File: src/rtl/imem_server.sv
// imem_server: multi-cycle instruction memory responder for the fetch stage.
// A request is accepted in IDLE, waits LATENCY cycles in WAIT, and answers
// with a one-cycle Ack in RESP. A side loader port programs the word array.
module imem_server #(
    parameter int DEPTH_LOG2 = 6,
    parameter int LATENCY    = 2
) (
    input  logic                  Clk,
    input  logic                  Clrn,
    input  logic                  Req,
    input  logic [31:0]           Addr,
    output logic                  Ack,
    output logic [31:0]           Inst,
    output logic                  Err,
    output logic                  Busy,
    input  logic                  WrEn,
    input  logic [DEPTH_LOG2-1:0] WrAddr,
    input  logic [31:0]           WrData
);

    localparam int DEPTH = 1 << DEPTH_LOG2;

    // Wait counter preload; unused (and forced to zero) for the zero-latency build.
    localparam logic [3:0] CNT_LOAD = (LATENCY == 0) ? 4'd0 : 4'(LATENCY - 1);

    typedef enum logic [1:0] {
        ST_IDLE = 2'b00,
        ST_WAIT = 2'b01,
        ST_RESP = 2'b10
    } state_t;

    state_t      state_r;
    state_t      state_nxt_s;
    logic [3:0]  cnt_r;
    logic [3:0]  cnt_nxt_s;
    logic [31:0] addr_q_r;
    logic        ack_r;
    logic        busy_r;
    logic        err_r;
    logic [31:0] inst_r;

    logic        accept_s;
    logic        capture_s;
    logic [31:0] cap_addr_s;
    logic        cap_err_s;
    logic [31:0] cap_word_s;

    // Storage is zero at power-up and deliberately not touched by Clrn.
    logic [31:0] mem_r [DEPTH] = '{default: 32'h0000_0000};

    // Fetch fault: misaligned byte address or any address bit above the array.
    function automatic logic fetch_fault(input logic [31:0] a);
        logic [31:0] hi;
        hi = a >> (DEPTH_LOG2 + 2);
        return (a[1:0] != 2'b00) || (hi != 32'h0000_0000);
    endfunction

    // Next-state, counter and capture-strobe decode.
    always_comb begin
        state_nxt_s = state_r;
        cnt_nxt_s   = cnt_r;
        accept_s    = 1'b0;
        capture_s   = 1'b0;
        case (state_r)
            ST_IDLE: begin
                if (Req) begin
                    accept_s = 1'b1;
                    if (LATENCY == 0) begin
                        state_nxt_s = ST_RESP;
                        cnt_nxt_s   = 4'd0;
                        capture_s   = 1'b1;
                    end else begin
                        state_nxt_s = ST_WAIT;
                        cnt_nxt_s   = CNT_LOAD;
                    end
                end else begin
                    state_nxt_s = ST_IDLE;
                end
            end
            ST_WAIT: begin
                if (cnt_r == 4'd0) begin
                    state_nxt_s = ST_RESP;
                    capture_s   = 1'b1;
                end else begin
                    state_nxt_s = ST_WAIT;
                    cnt_nxt_s   = cnt_r - 4'd1;
                end
            end
            ST_RESP: begin
                state_nxt_s = ST_IDLE;
            end
            default: begin
                state_nxt_s = ST_IDLE;
                cnt_nxt_s   = 4'd0;
            end
        endcase
    end

    // Capture address: with zero latency the capture edge is also the accepting
    // edge, so the live Addr is used instead of the not-yet-latched copy.
    always_comb begin
        cap_addr_s = addr_q_r;
        if (state_r == ST_IDLE) begin
            cap_addr_s = Addr;
        end else begin
            cap_addr_s = addr_q_r;
        end
    end

    // Response data: NOP with error flag on a fault, else the addressed word.
    always_comb begin
        cap_err_s  = fetch_fault(cap_addr_s);
        cap_word_s = 32'h0000_0000;
        if (cap_err_s) begin
            cap_word_s = 32'h0000_0000;
        end else begin
            cap_word_s = mem_r[cap_addr_s[DEPTH_LOG2+1:2]];
        end
    end

    // State, counter, latched address and registered response outputs.
    always_ff @(posedge Clk or negedge Clrn) begin
        if (!Clrn) begin
            state_r  <= ST_IDLE;
            cnt_r    <= 4'd0;
            addr_q_r <= 32'h0000_0000;
            ack_r    <= 1'b0;
            busy_r   <= 1'b0;
            inst_r   <= 32'h0000_0000;
            err_r    <= 1'b0;
        end else begin
            state_r <= state_nxt_s;
            cnt_r   <= cnt_nxt_s;
            ack_r   <= (state_nxt_s == ST_RESP);
            busy_r  <= (state_nxt_s != ST_IDLE);
            if (accept_s) begin
                addr_q_r <= Addr;
            end
            if (capture_s) begin
                inst_r <= cap_word_s;
                err_r  <= cap_err_s;
            end
        end
    end

    // Loader write port; a read on the same edge sees the old word.
    always_ff @(posedge Clk) begin
        if (WrEn && Clrn) begin
            mem_r[WrAddr] <= WrData;
        end
    end

    assign Ack  = ack_r;
    assign Busy = busy_r;
    assign Inst = inst_r;
    assign Err  = err_r;

endmodule

File: config.mk
export PLATFORM = asap7
export DESIGN_NAME = imem_server
export DESIGN_NICKNAME = d
export VERILOG_FILES = /design/src/rtl/imem_server.sv
export SDC_FILE = /design/constraint.sdc
export NUM_CORES = 2
export LEC_CHECK = 0
export BUFFER_PORTS_ARGS = -buffer_cell BUFx2_ASAP7_75t_R
export CORE_ASPECT_RATIO = 1.25
export CORE_MARGIN = 2
export CORE_UTILIZATION = 63
export CORNER = BC
export DETAILED_ROUTE_END_ITERATION = 10
export PLACE_DENSITY = 0.82
export SLEW_MARGIN = 5
export SYNTH_ARGS = -nofsm -noshare
export SYNTH_HDL_FRONTEND = slang
export SYNTH_SLANG_ARGS = --single-unit
File: constraint.sdc
# times in ps, capacitances in fF
create_clock -name Clk -period 320 [get_ports Clk]
set_clock_uncertainty 15 [all_clocks]
set_input_delay 48 -clock Clk [delete_from_list [all_inputs] [get_ports Clk]]
set_output_delay 48 -clock Clk [all_outputs]
set_load 1 [all_outputs]
==> reports/results.ini <==
[grt]
grt_pass1_vias=90133
grtUsageTotal_pct=17.0
grt_first_pass_wirelength_mm=55.4
grt_max_degree=65
grt_remaining_overflow=0

[clock_network]
insertion_delay_ps=91
cts_inserted_buffers=97
cts-root-buf=BUFx16f
cts.clk_slew.worst_paths_ps=17
cts_tree=built
cts_num_sinks=2120
htree_levels=3
clockBufferDepth=3

[detailed_routing]
via_per_inst=9.02
routedWlPerCell_um=3.40
drc=0
via_count=103439
wirelength_mm=39.0
dr_wl_m4_mm=6.44
first_pass_iters=6
antenna_left=0
wl_m2_mm=11.2
drt_first_iter_violations=3172
routed-wl-m3_mm=19.7

[hold_path]
min_from=WrData[2]
min_path_type=primary input to flop

[sta]
fin_ws_ps=-44.5
hold_violations=0
fmax_mhz=2740
tightestPinTransition_ps=250
slew_headroom_pct=22.0
slew_violations=0
rsz0062_at_grt=true
fin_crit_sh_pct=114
setup_violations=32
fin_tns_setup_ps=-986
fin_crit_ps=365

[floorplanning]
core_area_mm2=0.00220
boundaryPins=109
die-area_mm2=0.00261
start_util_pct=63.4
die_y_um=56.7
rows=194
die_w_um=46.1

[layout]
syn_to_final_growth_pct=8.91
nets=10972
final_cells=11467
final_cell_area_mm2=0.00152
drive_gt1_share_pct=21.5
n_antenna_cell=0

[outcome]
violations=negative setup slack
status=finished, violations left

[synthesis]
synthCells=10685
synth_commonest_cells=AO21x1, NOR2x1, DFFHQNx1
synthArstFlopShare_pct=3.40
syn_area_mm2=0.00140
ys_seq_area_share_pct=44.7
synth_area_per_cell_um2=0.131
ys_ff_latch=2120
synthTopCellsByArea=DFFHQNx1, AO21x1, NOR2x1
synth_flop_cell=DFFHQNx1
synth_top_area_share_pct=42.7
synth_top_cell_by_area=DFFHQNx1
synthDistinctLibCells=47
synth.most_common_cell=AO21x1
yosysWarningCount=1

[power_and_ir_drop]
ir_worst_vdd_v=0.0131
p_leak_nw=989
totalPowerFinal_mw=41.2
p_per_area_mw_per_mm2=27000

[critical_path]
timing.rr.start=state_r[0]
endpoint_kind=flop
startpoint=state_r[0]
critPathArrivalTime_ps=416
worst-path-max-fanout=29
worstSetupPathType=flop to flop
start_kind=flop
crit_required_ps=371

[place]
dpl-instance-area_mm2=0.00142
post-place-cells=10929
place_hpwl_mm=26.0
pre_cts_slack_ps=-24.3
gp_congestion=0.646
port-buffer-count=108

[run]
max_cap_viol_count=0

area by class of cell:
class	count	area [µm²]
multi-input combinational	7274	686
fill	9993	681
sequential	2120	624
timing repair buffer	1196	130
clock buffer	157	55.9
tap	486	14.2
inverter	137	5.99
tie	72	3.15
clock inverter	25	2.22
per-layer routing:
layer / part of all wire (%) / global-route usage [%]
M6: 0.11 / 0.0541
M2: 29 / 36.0
M5: 4.1 / 4.27
M4: 17 / 5.40
M7: 0 / 0
M3: 51 / 36.7
cell usage in the layout (no fill, tap or decap), types with 43 or more instances in the layout:
cell | netlist | layout
OA211x2 | 185 | 185
TIEHIx1 | 1 | 72
NAND2x1 | 231 | 227
OAI22x1 | 58 | 58
BUFx3 | 45 | 417
AND3x1 | 736 | 726
BUFx6f | 3 | 298
OR3x1 | 130 | 127
BUFx2 | 1099 | 385
INVx1 | 137 | 137
BUFx12f | 0 | 70
BUFx4f | 4 | 43
AOI21x1 | 68 | 68
OAI21x1 | 69 | 69
DFFHQNx1 | 2048 | 2048
OA33x2 | 81 | 81
AO21x1 | 2698 | 2693
OR4x1 | 56 | 55
DFFASRHQNx1 | 72 | 72
BUFx24 | 0 | 110
OA21x2 | 317 | 317
OA22x2 | 143 | 143
AND2x2 | 127 | 119
NOR2x1 | 2109 | 2092
AO32x1 | 56 | 56
flip-flops by register name, summed over array words and instances (netlist names):
name      flops
Ack           1
Err           1
state_r       1
mem_r      2048
Inst         32
addr_q_r     32
Busy          1
cnt_r         4
cells by family (layout without fill, tap and decap cells):
kind of cell | Yosys count | in the layout | share of synthesized area, %
AOI/OAI and AO/OA | 3783 | 3783 | 26.6
and+or+nand+nor | 3491 | 3491 | 22.2
DFF | 2120 | 2120 | 44.7
buffers and inverters | 1290 | 1515 | 6.52
other | 1 | 72 | 0.00313
where the power goes:
group | leakage [nW] | total (mW) | internal, mW | switching, mW
combinational | 647 | 19.0 | 9.61 | 9.39
sequential | 283 | 13.3 | 12.2 | 1.12
clock | 58.9 | 8.85 | 5.27 | 3.58
path summary, 6_finish.rpt:
path	end	slack [ps]	cells past startpoint
min reg2reg	cnt_r[1]	31	1
max reg2reg	Inst[24]	-45	11
min	mem_r[40][2]	14	4
min in group asynchronous	Inst[29]	16	6
max	Inst[24]	-45	11
max in group asynchronous	addr_q_r[16]	189	6
per-stage QoR:
step | utilization [%] | hold WS (ps)
after global placement | 64.5 | 28.9
after CTS | 68.5 | 0.242
final | 69.1 | 14.5
after detailed placement | 64.5 | 29.8
after global routing | 69.1 | 6.38
after floorplan | - | 16.1
critical path, stage by stage (launching register included):
cell and delay [ps]:
DFFASRHQNx1 47, BUFx6f 20, AO21x2 27, BUFx6f 19, BUFx6f 16, BUFx6f 26
AND3x1 21, AO21x1 16, OA22x2 18, OA211x2 24, OR5x1 43, NAND3x1 17
what timing repair did:
| action | CTS | global route |
|---|---|---|
| setup buffers | 28 | 43 |
| gates cloned | 14 | 11 |
| hold endpoints to repair | 863 | 0 |
| hold buffers | 264 | 0 |
| resized for setup | 109 | 157 |
| pin swaps | 38 | 76 |
| endpoints found under the setup margin | 32 | 32 |
(Power assumes the default switching activity.)
